This run uses the ASAP7 PDK with modified .lib files. The gates' delay, capacitance and power values were changed, so the results differ from those of the original ASAP7. The other PDK files (.lef, .gds, wire RC) are unchanged.

## config.mk

```make
export PLATFORM = asap7
export DESIGN_NAME = fir_s2p_unf_flat
export DESIGN_NICKNAME = d
export VERILOG_FILES = /design/src/rtl/fir_pkg.sv /design/src/rtl/fir_s2p_unf_if.sv /design/src/rtl/fir_s2p_unf.sv /design/src/flat_wrapper.sv
export SDC_FILE = /design/constraint.sdc
export NUM_CORES = 1
export LEC_CHECK = 0
export ABC_AREA = 1
export BUFFER_PORTS_ARGS = -buffer_cell BUFx3_ASAP7_75t_R
export CAP_MARGIN = 5
export CORE_ASPECT_RATIO = 1.5
export CORE_MARGIN = 1
export CORE_UTILIZATION = 59
export CORNER = TC
export DETAILED_ROUTE_END_ITERATION = 10
export PLACE_DENSITY = 0.82
export SYNTH_ARGS = -nofsm -noshare
export SYNTH_HDL_FRONTEND = slang
export SYNTH_SLANG_ARGS = --single-unit
export TC_NLDM_LIB_FILES = /design/modified/asap7sc7p5t_AO_RVT_TT_nldm_211120.lib /design/modified/asap7sc7p5t_INVBUF_RVT_TT_nldm_220122.lib /design/modified/asap7sc7p5t_OA_RVT_TT_nldm_211120.lib /design/modified/asap7sc7p5t_SIMPLE_RVT_TT_nldm_211120.lib /design/modified/asap7sc7p5t_SEQ_RVT_TT_nldm_220123.lib
```

## constraint.sdc

```tcl
# times in ps, capacitances in fF
create_clock -name clk -period 430 [get_ports clk]
set_input_delay 64.5 -clock clk [delete_from_list [all_inputs] [get_ports clk]]
set_output_delay 64.5 -clock clk [all_outputs]
set_load 2 [all_outputs]
```

## src/rtl/fir_pkg.sv

```systemverilog
// Shared definitions for the unfolded FIR front end: sample type, phase
// encoding and the unfolding factor.
package fir_pkg;

   localparam int NB  = 11;
   localparam int UNF = 3;

   typedef logic signed [NB-1:0] sample_t;

   typedef enum logic [1:0] {PH0, PH1, PH2} s2p_phase_t;

endpackage

```

## src/rtl/fir_s2p_unf_if.sv

```systemverilog
// Serial sample stream in, parallel triplet stream out. The master side is
// the sample producer / triplet consumer, the slave side is the converter.
interface fir_s2p_unf_if;
   import fir_pkg::*;

   sample_t din;
   logic    vin;
   logic    flush;
   sample_t dout3k;
   sample_t dout3k1;
   sample_t dout3k2;
   logic    vout;
   logic    busy;

   modport master (
      output din, vin, flush,
      input  dout3k, dout3k1, dout3k2, vout, busy
   );

   modport slave (
      input  din, vin, flush,
      output dout3k, dout3k1, dout3k2, vout, busy
   );

endinterface

```

## src/rtl/fir_s2p_unf.sv

```systemverilog
// Serial-to-parallel converter feeding the 3-way unfolded FIR. Collects
// three valid samples into a registered triplet with a one-cycle strobe;
// a flush zero-pads whatever partial triplet is being held.
module fir_s2p_unf
   import fir_pkg::*;
(
   input logic          clk,
   input logic          rst_n,
   fir_s2p_unf_if.slave bus
);

   s2p_phase_t phase;
   s2p_phase_t phase_nxt;
   sample_t    s0;
   sample_t    s1;
   logic       emit;
   sample_t    emit0;
   sample_t    emit1;
   sample_t    emit2;

   // Decode next phase and, when a triplet leaves, what goes in each slot.
   // Padding uses literal zeros so stale staging contents never escape.
   always_comb begin
      phase_nxt = phase;
      emit      = 1'b0;
      emit0     = s0;
      emit1     = s1;
      emit2     = bus.din;
      unique case (phase)
         PH0: begin
            if (bus.vin) begin
               if (bus.flush) begin
                  emit  = 1'b1;
                  emit0 = bus.din;
                  emit1 = '0;
                  emit2 = '0;
               end else begin
                  phase_nxt = PH1;
               end
            end
         end
         PH1: begin
            if (bus.vin) begin
               if (bus.flush) begin
                  emit      = 1'b1;
                  emit1     = bus.din;
                  emit2     = '0;
                  phase_nxt = PH0;
               end else begin
                  phase_nxt = PH2;
               end
            end else if (bus.flush) begin
               emit      = 1'b1;
               emit1     = '0;
               emit2     = '0;
               phase_nxt = PH0;
            end
         end
         PH2: begin
            if (bus.vin) begin
               emit      = 1'b1;
               phase_nxt = PH0;
            end else if (bus.flush) begin
               emit      = 1'b1;
               emit2     = '0;
               phase_nxt = PH0;
            end
         end
         default: begin
            phase_nxt = PH0;
         end
      endcase
   end

   // Phase register; reset mid-triplet simply drops the partial samples.
   always_ff @(posedge clk or negedge rst_n) begin
      if (!rst_n) begin
         phase <= PH0;
      end else begin
         phase <= phase_nxt;
      end
   end

   // Staging capture, triplet output registers and the emit strobe.
   always_ff @(posedge clk or negedge rst_n) begin
      if (!rst_n) begin
         s0          <= '0;
         s1          <= '0;
         bus.dout3k  <= '0;
         bus.dout3k1 <= '0;
         bus.dout3k2 <= '0;
         bus.vout    <= 1'b0;
      end else begin
         if (bus.vin && phase == PH0) begin
            s0 <= bus.din;
         end
         if (bus.vin && phase == PH1) begin
            s1 <= bus.din;
         end
         if (emit) begin
            bus.dout3k  <= emit0;
            bus.dout3k1 <= emit1;
            bus.dout3k2 <= emit2;
         end
         bus.vout <= emit;
      end
   end

   assign bus.busy = (phase != PH0);

endmodule

```

## src/flat_wrapper.sv

```systemverilog
// flat-port wrapper written by rule: the top's interface ports become plain ports
module fir_s2p_unf_flat import fir_pkg::*;
  (clk, rst_n, bus_din, bus_vin, bus_flush, bus_dout3k, bus_dout3k1, bus_dout3k2, bus_vout, bus_busy);
  fir_s2p_unf_if bus_i ();
  input logic clk;
  input logic rst_n;
  input wire logic [$bits(bus_i.din)-1:0] bus_din;
  input wire logic [$bits(bus_i.vin)-1:0] bus_vin;
  input wire logic [$bits(bus_i.flush)-1:0] bus_flush;
  output wire logic [$bits(bus_i.dout3k)-1:0] bus_dout3k;
  output wire logic [$bits(bus_i.dout3k1)-1:0] bus_dout3k1;
  output wire logic [$bits(bus_i.dout3k2)-1:0] bus_dout3k2;
  output wire logic [$bits(bus_i.vout)-1:0] bus_vout;
  output wire logic [$bits(bus_i.busy)-1:0] bus_busy;
  assign bus_i.din = bus_din;
  assign bus_i.vin = bus_vin;
  assign bus_i.flush = bus_flush;
  assign bus_dout3k = bus_i.dout3k;
  assign bus_dout3k1 = bus_i.dout3k1;
  assign bus_dout3k2 = bus_i.dout3k2;
  assign bus_vout = bus_i.vout;
  assign bus_busy = bus_i.busy;
  fir_s2p_unf u_core (.clk(clk), .rst_n(rst_n), .bus(bus_i));
endmodule
```

## asap7_excerpts/config.mk

```make
# From asap7/config.mk (excerpt)
# A value set with ?= is a default, which the design's own settings replace.
export DONT_USE_CELLS          = *x1p*_ASAP7* *xp*_ASAP7*
export DONT_USE_CELLS          += SDF* ICG*
export IO_PLACER_H             ?= M4
export IO_PLACER_V             ?= M5
export MIN_ROUTING_LAYER       ?= M2
export MIN_CLK_ROUTING_LAYER   ?= M4
export MAX_ROUTING_LAYER       ?= M7
```

## asap7_excerpts/tech.lef

```lef
# From asap7/lef/asap7_tech_1x_201209.lef (excerpt)
LAYER M1
  TYPE ROUTING ;
  DIRECTION VERTICAL ;
  PITCH 0.036 ;
  WIDTH 0.018 ;
END M1
LAYER M2
  TYPE ROUTING ;
  DIRECTION HORIZONTAL ;
  WIDTH 0.018 ;
  PITCH 0.045 0.036 ;
END M2
LAYER M3
  TYPE ROUTING ;
  DIRECTION VERTICAL ;
  PITCH 0.036 ;
  WIDTH 0.018 ;
END M3
LAYER M4
  TYPE ROUTING ;
  DIRECTION HORIZONTAL ;
  PITCH 0.048 ;
  WIDTH 0.024 ;
END M4
LAYER M5
  TYPE ROUTING ;
  DIRECTION VERTICAL ;
  PITCH 0.048 ;
  WIDTH 0.024 ;
END M5
LAYER M6
  TYPE ROUTING ;
  DIRECTION HORIZONTAL ;
  PITCH 0.064 ;
  WIDTH 0.032 ;
END M6
LAYER M7
  TYPE ROUTING ;
  DIRECTION VERTICAL ;
  PITCH 0.064 ;
  WIDTH 0.032 ;
  TYPE ROUTING ;
  DIRECTION VERTICAL ;
END M7
# From asap7/lef/asap7sc7p5t_28_R_1x_220121a.lef (excerpt)
SITE asap7sc7p5t
  CLASS CORE ;
  SIZE 0.054 BY 0.270 ;
END asap7sc7p5t
```

## asap7_excerpts/setRC.tcl

```tcl
# From asap7/setRC.tcl (excerpt)
# kohm/um and fF/um, for estimates until the routed wires are extracted.
set_layer_rc -layer M2 -resistance 4.62311E-02 -capacitance 1.84542E-01
set_layer_rc -layer M3 -resistance 3.63251E-02 -capacitance 1.53955E-01
set_layer_rc -layer M4 -resistance 2.03083E-02 -capacitance 1.89434E-01
set_layer_rc -layer M5 -resistance 1.93005E-02 -capacitance 1.71593E-01
set_layer_rc -layer M6 -resistance 1.18619E-02 -capacitance 1.76146E-01
set_layer_rc -layer M7 -resistance 1.25311E-02 -capacitance 1.47030E-01
set_wire_rc -signal -resistance 3.23151E-02 -capacitance 1.73323E-01
set_wire_rc -clock -resistance 5.13971E-02 -capacitance 1.44549E-01
```

## asap7_excerpts/modified/cells.lib

```liberty
/* Modified .lib (not the original ASAP7 values) */
/* Excerpt of the modified library that the flow read. Cells: for some kinds of gate, the type with
   the most instances after synthesis of the first run. Some cells of the worst setup path after
   synthesis of the first run are included. Delay tables are given for some arcs of that path, cut
   to the rows and columns near its slews and loads. Where several tables fit an arc's edges, the
   slowest sets its delay; tables that set no delay on this path are left out. The other tables are
   samples, cut to their first index points. Units and nominal conditions, the same in each file,
   are given once. Other cells, attributes and tables are omitted. */
/* /design/modified/asap7sc7p5t_AO_RVT_TT_nldm_211120.lib (modified) */
library (asap7sc7p5t_AO_RVT_TT_nldm_211120) {
  delay_model : table_lookup;
  capacitive_load_unit (1,ff);
  leakage_power_unit : "1pW";
  time_unit : "1ps";
  voltage_unit : "1V";
  input_threshold_pct_fall : 50;
  input_threshold_pct_rise : 50;
  nom_voltage : 0.7;
  output_threshold_pct_fall : 50;
  output_threshold_pct_rise : 50;
  slew_lower_threshold_pct_fall : 10;
  slew_lower_threshold_pct_rise : 10;
  slew_upper_threshold_pct_fall : 90;
  slew_upper_threshold_pct_rise : 90;
  lu_table_template (delay_template_7x7_x1) {
    variable_1 : input_net_transition;
    variable_2 : total_output_net_capacitance;
  }
  power_lut_template (power_template_7x7_x1) {
    variable_1 : input_transition_time;
    variable_2 : total_output_net_capacitance;
  }
  cell (AOI21x1_ASAP7_75t_R) {
    area : 0.11664;
    leakage_power () {
      value : 46.9748;
    }
    pin (Y) {
      direction : output;
      function : "(!A1 * !B) + (!A2 * !B)";
      max_capacitance : 23.04;
      internal_power () {
        related_pin : "B";
        when : "(!A1 * !A2)";
        rise_power (power_template_7x7_x1) {
          index_1 ("5, 10");
          index_2 ("0.36, 0.72");
          values ( \
            "0.284096, 0.288516", \
            "0.277661, 0.28316" \
          );
        }
      }
    }
    pin (A1) {
      direction : input;
      capacitance : 1.10139;
    }
    pin (A2) {
      direction : input;
      capacitance : 0.953656;
    }
    pin (B) {
      direction : input;
      capacitance : 1.12303;
    }
  }
  cell (AOI22x1_ASAP7_75t_R) {
    area : 0.1458;
    pin (Y) {
      direction : output;
      function : "(!A1 * !B1) + (!A1 * !B2) + (!A2 * !B1) + (!A2 * !B2)";
      max_capacitance : 46.08;
      timing () {
        related_pin : "A1";
        timing_sense : negative_unate;
        timing_type : combinational;
        when : "(A2 * !B1 * B2)";
        cell_rise (delay_template_7x7_x1) {
          index_1 ("20, 40, 80");
          index_2 ("2.88, 5.76");
          values ( \
            "22.5358, 32.3909", \
            "28.4248, 38.4724", \
            "37.6853, 49.954" \
          );
        }
      }
    }
    pin (A1) {
      direction : input;
      capacitance : 1.06054;
    }
    pin (A2) {
      direction : input;
      capacitance : 1.19342;
    }
    pin (B1) {
      direction : input;
      capacitance : 0.96768;
    }
    pin (B2) {
      direction : input;
      capacitance : 1.11014;
    }
  }
}
/* /design/modified/asap7sc7p5t_INVBUF_RVT_TT_nldm_220122.lib (modified) */
library (asap7sc7p5t_INVBUF_RVT_TT_nldm_211120) {
  lu_table_template (delay_template_7x7_x1) {
    variable_1 : input_net_transition;
    variable_2 : total_output_net_capacitance;
  }
  cell (BUFx2_ASAP7_75t_R) {
    area : 0.0729;
    leakage_power () {
      value : 80.4913;
    }
    pin (Y) {
      direction : output;
      function : "A";
      max_capacitance : 92.16;
    }
    pin (A) {
      direction : input;
      capacitance : 0.512908;
    }
  }
  cell (BUFx6f_ASAP7_75t_R) {
    area : 0.1458;
    pin (Y) {
      direction : output;
      function : "A";
      max_capacitance : 184.32;
      timing () {
        related_pin : "A";
        timing_sense : positive_unate;
        timing_type : combinational;
        cell_fall (delay_template_7x7_x1) {
          index_1 ("20, 40, 80");
          index_2 ("2.88, 5.76, 11.52, 23.04");
          values ( \
            "25.2999, 27.9399, 32.4236, 40.4031", \
            "32.4557, 35.2267, 39.8662, 47.9112", \
            "42.3384, 45.3548, 50.1879, 58.4413" \
          );
        }
      }
    }
    pin (A) {
      direction : input;
      capacitance : 1.15476;
    }
  }
  cell (INVx1_ASAP7_75t_R) {
    area : 0.04374;
    leakage_power () {
      value : 30.6953;
    }
    pin (Y) {
      direction : output;
      function : "!A";
      max_capacitance : 46.08;
    }
    pin (A) {
      direction : input;
      capacitance : 0.551736;
    }
  }
  cell (INVx4_ASAP7_75t_R) {
    area : 0.08748;
    pin (Y) {
      direction : output;
      function : "!A";
      max_capacitance : 184.32;
      timing () {
        related_pin : "A";
        timing_sense : negative_unate;
        timing_type : combinational;
        cell_rise (delay_template_7x7_x1) {
          index_1 ("10, 20");
          index_2 ("2.88, 5.76");
          values ( \
            "8.12034, 10.9635", \
            "10.8074, 14.5011" \
          );
        }
      }
    }
    pin (A) {
      direction : input;
      capacitance : 2.07944;
    }
  }
}
/* /design/modified/asap7sc7p5t_OA_RVT_TT_nldm_211120.lib (modified) */
library (asap7sc7p5t_OA_RVT_TT_nldm_211120) {
  lu_table_template (delay_template_7x7_x1) {
    variable_1 : input_net_transition;
    variable_2 : total_output_net_capacitance;
  }
  power_lut_template (power_template_7x7_x1) {
    variable_1 : input_transition_time;
    variable_2 : total_output_net_capacitance;
  }
  cell (OA21x2_ASAP7_75t_R) {
    area : 0.10206;
    leakage_power () {
      value : 133.367;
    }
    pin (Y) {
      direction : output;
      function : "(A1 * B) + (A2 * B)";
      max_capacitance : 92.16;
      internal_power () {
        related_pin : "B";
        when : "(!A1 * A2)";
        rise_power (power_template_7x7_x1) {
          index_1 ("5, 10");
          index_2 ("1.44, 2.88, 5.76");
          values ( \
            "0.217973, 0.228506, 0.239193", \
            "0.213326, 0.223542, 0.234502" \
          );
        }
      }
    }
    pin (A1) {
      direction : input;
      capacitance : 0.643433;
    }
    pin (A2) {
      direction : input;
      capacitance : 0.678474;
    }
    pin (B) {
      direction : input;
      capacitance : 0.664279;
    }
  }
  cell (OAI21x1_ASAP7_75t_R) {
    area : 0.11664;
    pin (Y) {
      direction : output;
      function : "(!A1 * !A2) + (!B)";
      max_capacitance : 46.08;
      timing () {
        related_pin : "B";
        timing_sense : negative_unate;
        timing_type : combinational;
        when : "(!A1 * A2)";
        cell_rise (delay_template_7x7_x1) {
          index_1 ("10, 20");
          index_2 ("0.72, 1.44");
          values ( \
            "7.5265, 9.13312", \
            "9.9598, 12.1537" \
          );
        }
      }
    }
    pin (A1) {
      direction : input;
      capacitance : 1.29038;
    }
    pin (A2) {
      direction : input;
      capacitance : 1.1049;
    }
    pin (B) {
      direction : input;
      capacitance : 1.4508;
    }
  }
}
/* /design/modified/asap7sc7p5t_SIMPLE_RVT_TT_nldm_211120.lib (modified) */
library (asap7sc7p5t_SIMPLE_RVT_TT_nldm_211120) {
  lu_table_template (delay_template_7x7_x1) {
    variable_1 : input_net_transition;
    variable_2 : total_output_net_capacitance;
  }
  cell (NAND2x1_ASAP7_75t_R) {
    area : 0.08748;
    leakage_power () {
      value : 47.4425;
    }
    pin (Y) {
      direction : output;
      function : "(!A) + (!B)";
      max_capacitance : 46.08;
    }
    pin (A) {
      direction : input;
      capacitance : 0.831754;
    }
    pin (B) {
      direction : input;
      capacitance : 0.831878;
    }
  }
  cell (NAND2x2_ASAP7_75t_R) {
    area : 0.1458;
    pin (Y) {
      direction : output;
      function : "(!A) + (!B)";
      max_capacitance : 92.16;
      timing () {
        related_pin : "B";
        timing_sense : negative_unate;
        timing_type : combinational;
        cell_fall (delay_template_7x7_x1) {
          index_1 ("20, 40, 80");
          index_2 ("1.44, 2.88");
          values ( \
            "12.5437, 16.0623", \
            "15.7806, 20.6502", \
            "19.5869, 26.0915" \
          );
        }
      }
    }
    pin (A) {
      direction : input;
      capacitance : 1.61452;
    }
    pin (B) {
      direction : input;
      capacitance : 1.7132;
    }
  }
  cell (NOR2x1_ASAP7_75t_R) {
    area : 0.08748;
    leakage_power () {
      value : 59.0852;
    }
    pin (Y) {
      direction : output;
      function : "(!A * !B)";
      max_capacitance : 46.08;
    }
    pin (A) {
      direction : input;
      capacitance : 0.911238;
    }
    pin (B) {
      direction : input;
      capacitance : 0.925634;
    }
  }
  cell (NOR2x2_ASAP7_75t_R) {
    area : 0.1458;
    pin (Y) {
      direction : output;
      function : "(!A * !B)";
      max_capacitance : 92.16;
      timing () {
        related_pin : "B";
        timing_sense : negative_unate;
        timing_type : combinational;
        cell_fall (delay_template_7x7_x1) {
          index_1 ("10, 20");
          index_2 ("2.88, 5.76");
          values ( \
            "16.3977, 23.2656", \
            "21.0724, 28.2234" \
          );
        }
      }
    }
    pin (A) {
      direction : input;
      capacitance : 1.75702;
    }
    pin (B) {
      direction : input;
      capacitance : 1.86626;
    }
  }
  cell (OR3x1_ASAP7_75t_R) {
    area : 0.08748;
    leakage_power () {
      value : 45.4418;
    }
    pin (Y) {
      direction : output;
      function : "(A) + (B) + (C)";
      max_capacitance : 46.08;
      timing () {
        related_pin : "A";
        timing_sense : positive_unate;
        timing_type : combinational;
        cell_rise (delay_template_7x7_x1) {
          index_1 ("5, 10");
          index_2 ("0.72, 1.44, 2.88");
          values ( \
            "14.103, 17.3469, 23.5115", \
            "15.8792, 19.117, 25.2914" \
          );
        }
      }
    }
    pin (A) {
      direction : input;
      capacitance : 0.603339;
    }
    pin (B) {
      direction : input;
      capacitance : 0.564123;
    }
    pin (C) {
      direction : input;
      capacitance : 0.564415;
    }
  }
  cell (TIEHIx1_ASAP7_75t_R) {
    area : 0.04374;
    leakage_power () {
      value : 0.613783;
    }
    pin (H) {
      direction : output;
      function : "1";
    }
  }
}
/* /design/modified/asap7sc7p5t_SEQ_RVT_TT_nldm_220123.lib (modified) */
library (asap7sc7p5t_SEQ_RVT_TT_nldm_220123) {
  lu_table_template (delay_template_7x7) {
    variable_1 : input_net_transition;
    variable_2 : total_output_net_capacitance;
  }
  power_lut_template (passive_power_template_7x1) {
    variable_1 : input_transition_time;
  }
  cell (DFFASRHQNx1_ASAP7_75t_R) {
    area : 0.37908;
    leakage_power () {
      value : 152.934;
    }
    pin (QN) {
      direction : output;
      function : "IQN";
      max_capacitance : 46.08;
      timing () {
        related_pin : "CLK";
        timing_sense : non_unate;
        timing_type : rising_edge;
        cell_fall (delay_template_7x7) {
          index_1 ("5, 10, 20");
          index_2 ("0.72, 1.44");
          values ( \
            "51.27, 56.9703", \
            "52.9472, 58.6607", \
            "56.2375, 61.9526" \
          );
        }
      }
    }
    pin (CLK) {
      direction : input;
      capacitance : 0.532334;
      internal_power () {
        when : "(!D * !RESETN * !SETN * !QN)";
        rise_power (passive_power_template_7x1) {
          index_1 ("5, 10, 20");
          values ( \
            "0.429893, 0.425214, 0.417357" \
          );
        }
      }
    }
    pin (D) {
      direction : input;
      capacitance : 0.645931;
    }
    pin (RESETN) {
      direction : input;
      capacitance : 0.850758;
    }
    pin (SETN) {
      direction : input;
      capacitance : 1.24137;
    }
    ff (IQN,IQNN) {
      clear : "!SETN";
      clocked_on : "CLK";
      next_state : "!D";
      preset : "!RESETN";
    }
  }
}
```

# results with the modified .lib
The excerpt's cells in the synthesized netlist of the first run:

Cells by type
* DFFASRHQNx1: number 58, total area 21.987 sq um
* AOI21x1: number 58, total area 6.765 sq um
* INVx1: number 56, total area 2.449 sq um
* OA21x2: number 25, total area 2.552 sq um
* OAI21x1: number 22, total area 2.566 sq um
* NAND2x1: number 17, total area 1.487 sq um
* NAND2x2: number 13, total area 1.895 sq um
* NOR2x1: number 13, total area 1.137 sq um
* BUFx2: number 12, total area 0.875 sq um
* BUFx6f: number 7, total area 1.021 sq um
* NOR2x2: number 2, total area 0.292 sq um
* OR3x1: number 2, total area 0.175 sq um
* AOI22x1: number 1, total area 0.146 sq um
* INVx4: number 1, total area 0.087 sq um
* TIEHIx1: number 1, total area 0.044 sq um
* other types (7): number 57, total area 7.829 sq um
* total: number 345, total area 51.307 sq um

Worst setup path after synthesis of the first run, arc by arc:

Ideal clock, no wire load.

* path type: register to register
* launch clock arrival: 0.0 ps

Arc by arc
* DFFASRHQNx1: pins CLK -> QN, transitions rise -> fall, input transition 0.0 ps, load 1.15 fF, cell delay 53.0 ps, output arrival 53.0 ps
* BUFx6f: pins A -> Y, transitions fall -> fall, input transition 24.7 ps, load 8.30 fF, cell delay 31.6 ps, output arrival 84.7 ps
* INVx4: pins A -> Y, transitions fall -> rise, input transition 17.2 ps, load 3.89 fF, cell delay 11.2 ps, output arrival 95.9 ps
* NOR2x2: pins B -> Y, transitions rise -> fall, input transition 12.8 ps, load 4.53 fF, cell delay 21.7 ps, output arrival 117.6 ps
* AOI22x1: pins A1 -> Y, transitions fall -> rise, input transition 32.0 ps, load 3.56 fF, cell delay 28.4 ps, output arrival 146.0 ps
* BUFx6f: pins A -> Y, transitions rise -> rise, input transition 38.9 ps, load 17.12 fF, cell delay 41.8 ps, output arrival 187.7 ps
* NAND2x2: pins B -> Y, transitions rise -> fall, input transition 35.6 ps, load 1.45 fF, cell delay 15.1 ps, output arrival 202.8 ps
* OAI21x1: pins B -> Y, transitions fall -> rise, input transition 17.2 ps, load 0.65 fF, cell delay 9.1 ps, output arrival 211.9 ps

* arrival time: 211.9 ps
* required time: 404.8 ps
* setup slack: 192.9 ps

# results with the modified .lib
==> results of run 1 <==
==> worst min path at each step <==
stage                                startpoint  depth (start not counted)                     to
after global routing                 bus_din[7]                          3  u_core.bus.dout3k2[7]
after global placement    u_core.bus.dout3k1[4]                          3  u_core.bus.dout3k1[4]
final                                bus_din[7]                          3  u_core.bus.dout3k2[7]
after floorplan                           rst_n                          0  u_core.bus.dout3k1[0]
after CTS                            bus_din[7]                          3  u_core.bus.dout3k2[7]
after detailed placement           u_core.s0[3]                          2           u_core.s0[3]
==> cells by family after synthesis <==
family | share of synthesized area (%)
AO/OA/AOI/OAI | 35.9
buffers and inverters | 11.4
flip-flops | 42.9
AND/OR/NAND/NOR | 9.72
other | 0.0853
==> per-stage QoR <==
stage,utilization [%],hold WS [ps]
floorplan,-,43.8
global placement,67.7,65.8
detailed placement,67.7,66.8
CTS,69.4,11.4
global route,69.4,9.24
finish,69.4,13.1
==> per-layer routing <==
layer / wire [um] / part of all wire [%]
M5: 29 / 3.0
M4: 114 / 12
M7: 0 / 0
M6: 0 / 0
M2: 292 / 30
M3: 521 / 54
==> layout make-up <==
type	count	area [um^2]	area share [%]
multi-input cells	197	23.4	39.4
flip-flops and latches	58	22.0	37.0
repair buffers	55	4.81	8.09
inverters	61	2.81	4.73
tie cells	58	2.54	4.27
well taps	84	2.45	4.12
clock buffers	11	1.12	1.89
clock inverters	5	0.321	0.539
==> cells in the final DEF, fill, tap and decap left out <==
| cell type | instances |
|---|---|
| AO21x1 | 12 |
| AOI211x1 | 24 |
| AOI21x1 | 58 |
| AOI22x1 | 1 |
| BUFx3 | 55 |
| BUFx4 | 11 |
| DFFASRHQNx1 | 58 |
| INVx1 | 56 |
| INVx2 | 4 |
| INVx3 | 5 |
| INVx4 | 1 |
| NAND2x1 | 17 |
| NAND2x2 | 13 |
| NOR2x1 | 13 |
| NOR2x2 | 2 |
| OA21x2 | 25 |
| OAI21x1 | 22 |
| OAI22x1 | 8 |
| OR3x1 | 2 |
| TIEHIx1 | 58 |
==> worst register-to-register path, delay by kind of cell (launching register included) <==
family | cells | stage delay, ps
AOI/OAI and AO/OA | 2 | 47
and+or+nand+nor | 2 | 177
DFF | 1 | 96
==> power by group through the flow <==
stage	Clock (mW)	Combinational (mW)	Sequential, mW
3_3_place_gp	0	0.211	0.328
4_1_cts	0.109	0.215	0.322
3_5_place_dp	0	0.214	0.329
2_1_floorplan	0	0.169	0.325
6_report	0.109	0.213	0.321
5_1_grt	0.115	0.225	0.323
==> state kept, by name, summed over array words and instances (netlist names) <==
| register | flops |
|---|---|
| u_core.bus.dout3k1 | 11 |
| u_core.bus.vout | 1 |
| u_core.s1 | 11 |
| u_core.bus.dout3k | 11 |
| u_core.bus.dout3k2 | 11 |
| u_core.s0 | 11 |
| u_core.phase | 2 |
==> out/metrics.yaml, run 1 <==
totalNegativeSetupSlack_ps: 0
grt_setup_unrepaired: "false"
port_buffers: 49
status: "finished clean"
wl_per_cell_um: 1.81
grt_busiest_layer: "M2"
hpwl_um: 698
die_x_um: 9.61
dieArea_um2: 129
r2r_slack_ps: 104
core-area_um2: 85.7
antenna_cells: 0
yosysSeqAreaShare_pct: 42.9
top_level_ports: 50
use_m4_pct: 4.20
worstPathRequired_ps: 366
cts_buffers: 9
start_util_pct: 59.8
setup_viol: 0
syn_inst: 345
avgSynthCellArea_um2: 0.149
worst-path-buf-inv: 1
worst_pin_slew_ps: 233
htreeDepth: 3
fmax_ghz: 2.87
hold_viol_final: 0
p_clk_share_pct: 16.9
swShare_pct: 31.3
power_mw: 0.643
cts_tree: "done"
yosysTopAreaCellShare_pct: 42.9
min_period_ps: 348
synthFlopType: "DFFASRHQNx1"
fin_worst_skew_ps: 3.96
vdd_ir_drop_max_v: 0.00336
r2r-start: "u_core.phase[0]"
timing.final.ws_setup_ps: 82.2
cts_setup_buffers: 0
combPwrFrac_pct: 33.1
area_delta_synth_final_pct: 15.9
grt.total_usage_pct: 10.1
cts_root_buf: "BUFx4"
cpPeakStageDelay_ps: 96
layout-drive-gt1-share_pct: 26.1
synth_commonest_cells: "AOI21x1 (58), DFFASRHQNx1 (58), INVx1 (56)"
via_per_inst: 6.35
yosys.area.top_type: "DFFASRHQNx1"
first_global_vias: 3250
post-route-cell-area_um2: 59.5
crit_path_start: "u_core.phase[0]"
gr-usage-m3_pct: 21.1
stdcell_count: 529
relSlewSlack_pct: 27.2
grt_start_max_net_pins: 59
cts.sinks: 58
cts_hold_buf: 0
yosysWarnings: 1
r2r_cells: 4
gr-usage-m2_pct: 21.2
reg2reg_to: "u_core.bus.dout3k[9]"
critPathCaptureType: "output pin"
die_y_um: 13.4
crit_path_cell_trace: "NAND2x2, BUFx3"
nets: 455
critPathArrivalTime_ps: 283
crit_path_start_kind: "register"
clk_pin_slew_ps: 24
clockBufferDepth: 2
ctsResizeCount: 0
overflow: 0
drv_cap: 0
min_path_type: "in -> reg"
vias: 3358
num-fill-cells: 460
power.switching_mw: 0.201
ys_types: 22
crit_end: "bus_busy"
placed_area_um2: 58.0
critPathTopFamily: "flip-flops"
critical_path_cell_count: 2
row_count: 42
place_congestion: 0.540
path_class: "reg -> out"
drc_errors: 0
async_flop_share_pct: 100
timing.final.crit_share_pct: 80.9
drt-pass1-iter-count: 2
drv_slew: 0
clock_latency_ps: 75
grt_pass1_wl_um: 1600
internal_power_mw: 0.442
path_max_fanout: 13
dp.cells: 513
postRouteAntennaNets: 0
cpMaxStageDelayCell: "DFFASRHQNx1"
drt-total-wl_um: 958
ys_seq_elements: 58
leakage_nw: 19.9
power_density_mw_per_mm2: 10800
yosys-top-cells-area: "DFFASRHQNx1 (43%), AOI21x1 (13%), AOI211x1 (8.2%), OAI21x1 (5.0%), OA21x2 (5.0%)"
synth_area_um2: 51.3
seqPwrFrac_pct: 50.0
dp_slack_ps: 108
drtIter0Drc: 48
Note: power is estimated with default switching activity, not from simulation.
==> run 2, diff against run 1 <==
--- a/config.mk
+++ b/config.mk
@@ -10,10 +10,10 @@
 export CAP_MARGIN = 5
 export CORE_ASPECT_RATIO = 1.5
 export CORE_MARGIN = 1
-export CORE_UTILIZATION = 59
+export CORE_UTILIZATION = 53
 export CORNER = TC
 export DETAILED_ROUTE_END_ITERATION = 10
-export PLACE_DENSITY = 0.82
+export PLACE_DENSITY = 0.78
 export SYNTH_ARGS = -nofsm -noshare
 export SYNTH_HDL_FRONTEND = slang
 export SYNTH_SLANG_ARGS = --single-unit
==> constraint.sdc (replaced) <==
# times in ps, capacitances in fF
create_clock -name clk -period 317 [get_ports clk]
set_input_delay 47.55 -clock clk [delete_from_list [all_inputs] [get_ports clk]]
set_output_delay 47.55 -clock clk [all_outputs]
set_load 2 [all_outputs]
# results with the modified .lib
==> out/metrics.yaml, run 2 (synthesized netlist as in run 1, its figures left out) <==
status: "finished clean"
area_delta_synth_final_pct: 20.7
wl_m3_um: 524  # +0.58%
clockBufferDepth: 2  # unchanged
critPathArrivalTime_ps: 254  # -30 ps
postRouteAntennaNets: 0  # unchanged
grt.total_usage_pct: 9.33  # -0.80 points
min_period_ps: 301
reg2reg_to: "u_core.bus.dout3k2[0]"
die_x_um: 10.0  # +4.4%
die_y_um: 14.1  # +4.7%
stdcell_count: 559  # +5.7%
power_density_mw_per_mm2: 14300  # +32%
totalNegativeSetupSlack_ps: 0  # unchanged
final_cell_mix: "BUFx3 (64), AOI21x1 (58), DFFASRHQNx1 (58), TIEHIx1 (58), INVx1 (56)"
nets: 481  # +5.7%
drt-m2-wl_um: 318  # +8.9%
vias: 3458  # +3.0%
top_level_ports: 50  # unchanged
antenna_cells: 0  # unchanged
dp.cells: 528  # +2.9%
grt_pass1_wl_um: 1630  # +1.6%
first_global_vias: 3250  # unchanged
m4_length_um: 99  # -13%
clk_pin_slew_ps: 27  # +3 ps
crit_path_start_kind: "register"
cts_root_buf: "BUFx4"
leakage_nw: 21.7  # +9.2%
r2r-start: "u_core.phase[1]"
clock_latency_ps: 75  # about the same
drc_errors: 0  # unchanged
critPathCaptureType: "output pin"
crit_path_start: "u_core.phase[0]"
worst_pin_slew_ps: 131  # -102 ps
worstPathRequired_ps: 269  # -96 ps
dieArea_um2: 141  # +9.2%
cts_tree: "done"
drtIter0Drc: 41  # -15%
top_layer: "M5"
vdd_ir_drop_max_v: 0.00316  # -5.9%
grt_start_max_net_pins: 33  # -44%
drt-total-wl_um: 984  # +2.7%
path_class: "reg -> out"
htreeDepth: 3  # unchanged
via_per_inst: 6.19  # -2.5%
place_congestion: 0.548  # +1.4%
start_util_pct: 54.0  # -5.8 points
timing.final.crit_share_pct: 95.0
core-area_um2: 94.9  # +11%
grt_setup_unrepaired: "false"
overflow: 0  # unchanged
drt-pass1-iter-count: 3  # +1
drv_cap: 0  # unchanged
hold_viol_final: 0  # unchanged
path_max_fanout: 12  # -1
relSlewSlack_pct: 59.1  # +32 points
setup_viol: 0  # unchanged
cts_buffers: 9  # unchanged
r2r_cells: 5  # +1
port_buffers: 49  # unchanged
final_common_cell: "BUFx3"
fin_worst_skew_ps: 4.33  # +0.378 ps
drv_slew: 0  # unchanged
row_count: 44  # +4.8%
holdPathStages: 4  # +1
crit_end: "bus_busy"
wl_per_cell_um: 1.76  # -2.8%
cts.sinks: 58  # unchanged
min_path_type: "in -> reg"
hpwl_um: 752  # +7.7%
layout-drive-gt1-share_pct: 30.1  # +4.1 points
r2r_slack_ps: 44  # -60 ps
fmax_ghz: 3.32
==> run 2: cell types whose count changed in the layout (fill, tap and decap cells not counted), moves of 2 or more <==
cell    before  now
BUFx2        0   13
BUFx3       55   64
BUFx4       11    9
BUFx6f       0    4
INVx4        1    3
==> run 2: worst min path at each step <==
stage                                     from                     to  slack (ps)
after global placement    u_core.bus.dout3k[9]   u_core.bus.dout3k[9]          66
final                               bus_din[8]  u_core.bus.dout3k2[8]          15
after global routing                bus_din[7]  u_core.bus.dout3k2[7]          11
after floorplan                          rst_n  u_core.bus.dout3k1[0]          27
after CTS                                rst_n           u_core.s1[4]           2
after detailed placement  u_core.bus.dout3k[9]   u_core.bus.dout3k[9]          67
==> run 2: power breakdown <==
group | internal [mW] | switching, mW
combinational | 0.132 | 0.166
sequential | 0.409 | 0.0247
clock | 0.0591 | 0.0908
==> run 2: area by class of cell <==
type,count,area (um^2)
fillers,522,33.0
multi-input cells,197,23.4
flip-flops and latches,58,22.0
repair buffers,81,7.13
inverters,61,2.81
well taps,88,2.57
tie cells,58,2.54
clock buffers,9,0.919
clock inverters,7,0.525
==> run 2: metal layers <==
layer | GRT usage, % | vias up
M5 | 3.74 | 0
M4 | 3.06 | 39
M7 | 0 | -
M2 | 19.7 | 1904
M3 | 19.2 | 198
M6 | 0 | 0
M1 | - | 1317
==> run 2: stage by stage <==
| stage | hold slack (ps) | utilization, % | power [mW] | setup WS, ps | cell area, um^2 |
|---|---|---|---|---|---|
| 2_1_floorplan | 26.8 | - | 0.670 | 79.9 | 53.8 |
| 3_3_place_gp | 65.9 | 62.4 | 0.736 | 38.7 | 59.2 |
| 3_5_place_dp | 66.7 | 62.4 | 0.740 | 33.7 | 59.2 |
| 4_1_cts | 2.27 | 65.0 | 0.885 | 6.97 | 61.7 |
| 5_1_grt | 11.0 | 65.2 | 0.910 | 6.16 | 61.9 |
| 6_report | 14.9 | 65.2 | 0.883 | 15.9 | 61.9 |
==> run 2: worst max-delay path: stages, from the launching register on <==
cell	delay, ps
DFFASRHQNx1	66
BUFx6f	32
NAND2x2	19
BUFx6f	30
BUFx3	27
==> run 2: repair_timing <==
| item | in CTS | in global routing |
|---|---|---|
| setup buffers | 2 | 0 |
| hold buffers | 12 | 1 |
| gates resized for setup | 1 | 2 |
| endpoints found under the setup margin | 1 | 1 |
| hold endpoints to repair | 47 | 1 |
==> run 3, diff against run 2 <==
--- a/config.mk
+++ b/config.mk
@@ -10,10 +10,10 @@
 export CAP_MARGIN = 5
 export CORE_ASPECT_RATIO = 1.5
 export CORE_MARGIN = 1
-export CORE_UTILIZATION = 53
+export CORE_UTILIZATION = 59
 export CORNER = TC
 export DETAILED_ROUTE_END_ITERATION = 10
-export PLACE_DENSITY = 0.78
+export PLACE_DENSITY = 0.82
 export SYNTH_ARGS = -nofsm -noshare
 export SYNTH_HDL_FRONTEND = slang
 export SYNTH_SLANG_ARGS = --single-unit
==> constraint.sdc (replaced) <==
# times in ps, capacitances in fF
create_clock -name clk -period 285 [get_ports clk]
set_input_delay 42.75 -clock clk [delete_from_list [all_inputs] [get_ports clk]]
set_output_delay 42.75 -clock clk [all_outputs]
set_load 2 [all_outputs]
# results with the modified .lib
==> out/metrics.yaml, run 3 (synthesized netlist as in run 1, its figures left out) <==
fin_worst_skew_ps: 4.47  # +0.133 ps
cts_root_buf: "BUFx4"
die_x_um: 9.61  # -4.2%
wl_per_cell_um: 1.78  # +1.3%
status: "finished clean"
clock_latency_ps: 75  # about the same
fmax_ghz: 3.69
drv_cap: 0  # unchanged
drt-total-wl_um: 988  # +0.41%
grt_setup_unrepaired: "false"
area_delta_synth_final_pct: 20.7  # unchanged
m4_length_um: 112  # +13%
dieArea_um2: 129  # -8.5%
htreeDepth: 3  # unchanged
reg2reg_to: "u_core.bus.dout3k1[2]"
place_congestion: 0.520  # -5.1%
critPathArrivalTime_ps: 228  # -25 ps
path_class: "reg -> out"
hold_viol_final: 0  # unchanged
hpwl_um: 720  # -4.2%
grt_start_max_net_pins: 59  # +79%
multi_input_area_um2: 23.4  # unchanged
worstPathRequired_ps: 242  # -27 ps
seqCellArea_um2: 22.0  # unchanged
overflow: 0  # unchanged
critPathCaptureType: "output pin"
first_global_vias: 3289  # +1.2%
top_level_ports: 50  # unchanged
totalNegativeSetupSlack_ps: 0  # unchanged
layout-drive-gt1-share_pct: 30.0  # -0.15 points
drt-pass1-iter-count: 3  # unchanged
start_util_pct: 59.8  # +5.8 points
r2r-start: "u_core.phase[1]"
grt_pass1_wl_um: 1620  # -0.61%
power_density_mw_per_mm2: 15800  # +11%
min_period_ps: 271
worst_pin_slew_ps: 253  # +122 ps
top_layer: "M5"
clockBufferDepth: 2  # unchanged
clk_pin_slew_ps: 25  # -2 ps
cts_tree: "done"
drv_slew: 0  # unchanged
grt.total_usage_pct: 10.3  # +0.97 points
vdd_ir_drop_max_v: 0.00540  # +71%
nets: 480  # -0.21%
drc_errors: 0  # unchanged
postRouteAntennaNets: 0  # unchanged
num-fill-cells: 450  # -14%
r2r_cells: 5  # unchanged
r2r_slack_ps: 24  # -20 ps
vias: 3466  # +0.23%
drtIter0Drc: 47  # +15%
core-area_um2: 85.7  # -9.7%
drt-m2-wl_um: 307  # -3.5%
dp.cells: 523  # -0.95%
row_count: 42  # -4.5%
final_cell_mix: "BUFx3 (62), AOI21x1 (58), DFFASRHQNx1 (58), TIEHIx1 (58), INVx1 (56)"
crit_path_start_kind: "register"
relSlewSlack_pct: 21.0  # -38 points
port_buffers: 49  # unchanged
timing.final.crit_share_pct: 95.1
leakage_nw: 22.1  # +1.6%
antenna_cells: 0  # unchanged
die_y_um: 13.4  # -4.5%
min_path_type: "in -> async"
path_max_fanout: 9  # -3
cts_buffers: 9  # unchanged
cts.sinks: 58  # unchanged
setup_viol: 0  # unchanged
wl_m3_um: 538  # +2.7%
stdcell_count: 554  # -0.89%
via_per_inst: 6.26  # +1.1%
final_common_cell: "BUFx3"
[run 3: worst max-delay path: stages, from the launching register on]
cell         delay [ps]
DFFASRHQNx1          66
BUFx6f               36
NAND2x2              23
BUFx3                27
[run 3: layout make-up]
| type | count | area share [%] |
|---|---|---|
| clock buffer | 11 | 1.81 |
| clock inverter | 5 | 0.518 |
| inverter | 61 | 4.55 |
| multi-input combinational | 197 | 37.8 |
| sequential | 58 | 35.5 |
| tap | 84 | 3.96 |
| tie | 58 | 4.10 |
| timing repair buffer | 80 | 11.7 |
[run 3: worst max-delay path by stage]
| stage | start | endpoint | slack, ps | depth (start not counted) |
|---|---|---|---|---|
| finish | u_core.phase[1] | bus_busy | 14 | 3 |
| global route | u_core.phase[1] | bus_busy | 4 | 3 |
| CTS | u_core.phase[0] | bus_busy | 5 | 3 |
| detailed placement | u_core.phase[1] | u_core.bus.dout3k[9] | 9 | 6 |
| global placement | u_core.phase[1] | u_core.bus.dout3k[0] | 12 | 6 |
| floorplan | u_core.phase[0] | u_core.bus.dout3k2[0] | 48 | 7 |
[run 3: power by group]
part	internal, mW	total (mW)	switching (mW)
Combinational	0.147	0.332	0.185
Sequential	0.456	0.484	0.0283
Clock	0.0702	0.164	0.0940
Total	0.674	0.981	0.307
[run 3: metrics by stage]
stage | area, um^2 | hold WS, ps | setup WS [ps] | utilization, % | power, mW
final | 61.9 | 4.91 | 13.9 | 72.2 | 0.981
after global routing | 61.9 | 9.66 | 3.79 | 72.2 | 1.01
after CTS | 61.8 | 10.8 | 4.70 | 72.1 | 0.982
after detailed placement | 59.3 | 66.2 | 9.25 | 69.2 | 0.824
after global placement | 59.3 | 65.8 | 12.0 | 69.2 | 0.820
after floorplan | 53.8 | 22.0 | 47.9 | - | 0.745
[run 3: what timing repair did]
action,in CTS,in global routing
endpoints found under the setup margin,1,1
hold buffers,11,0
pin swaps,1,0
hold endpoints to repair,35,0
setup buffers,3,1
resized for setup,0,0
[run 3: metal layers]
metal | vias to the layer above | track usage [%]
M1 | 1315 | -
M2 | 1903 | 21.9
M3 | 209 | 21.7
M4 | 39 | 3.49
M5 | 0 | 3.29
M6 | 0 | 0
M7 | - | 0
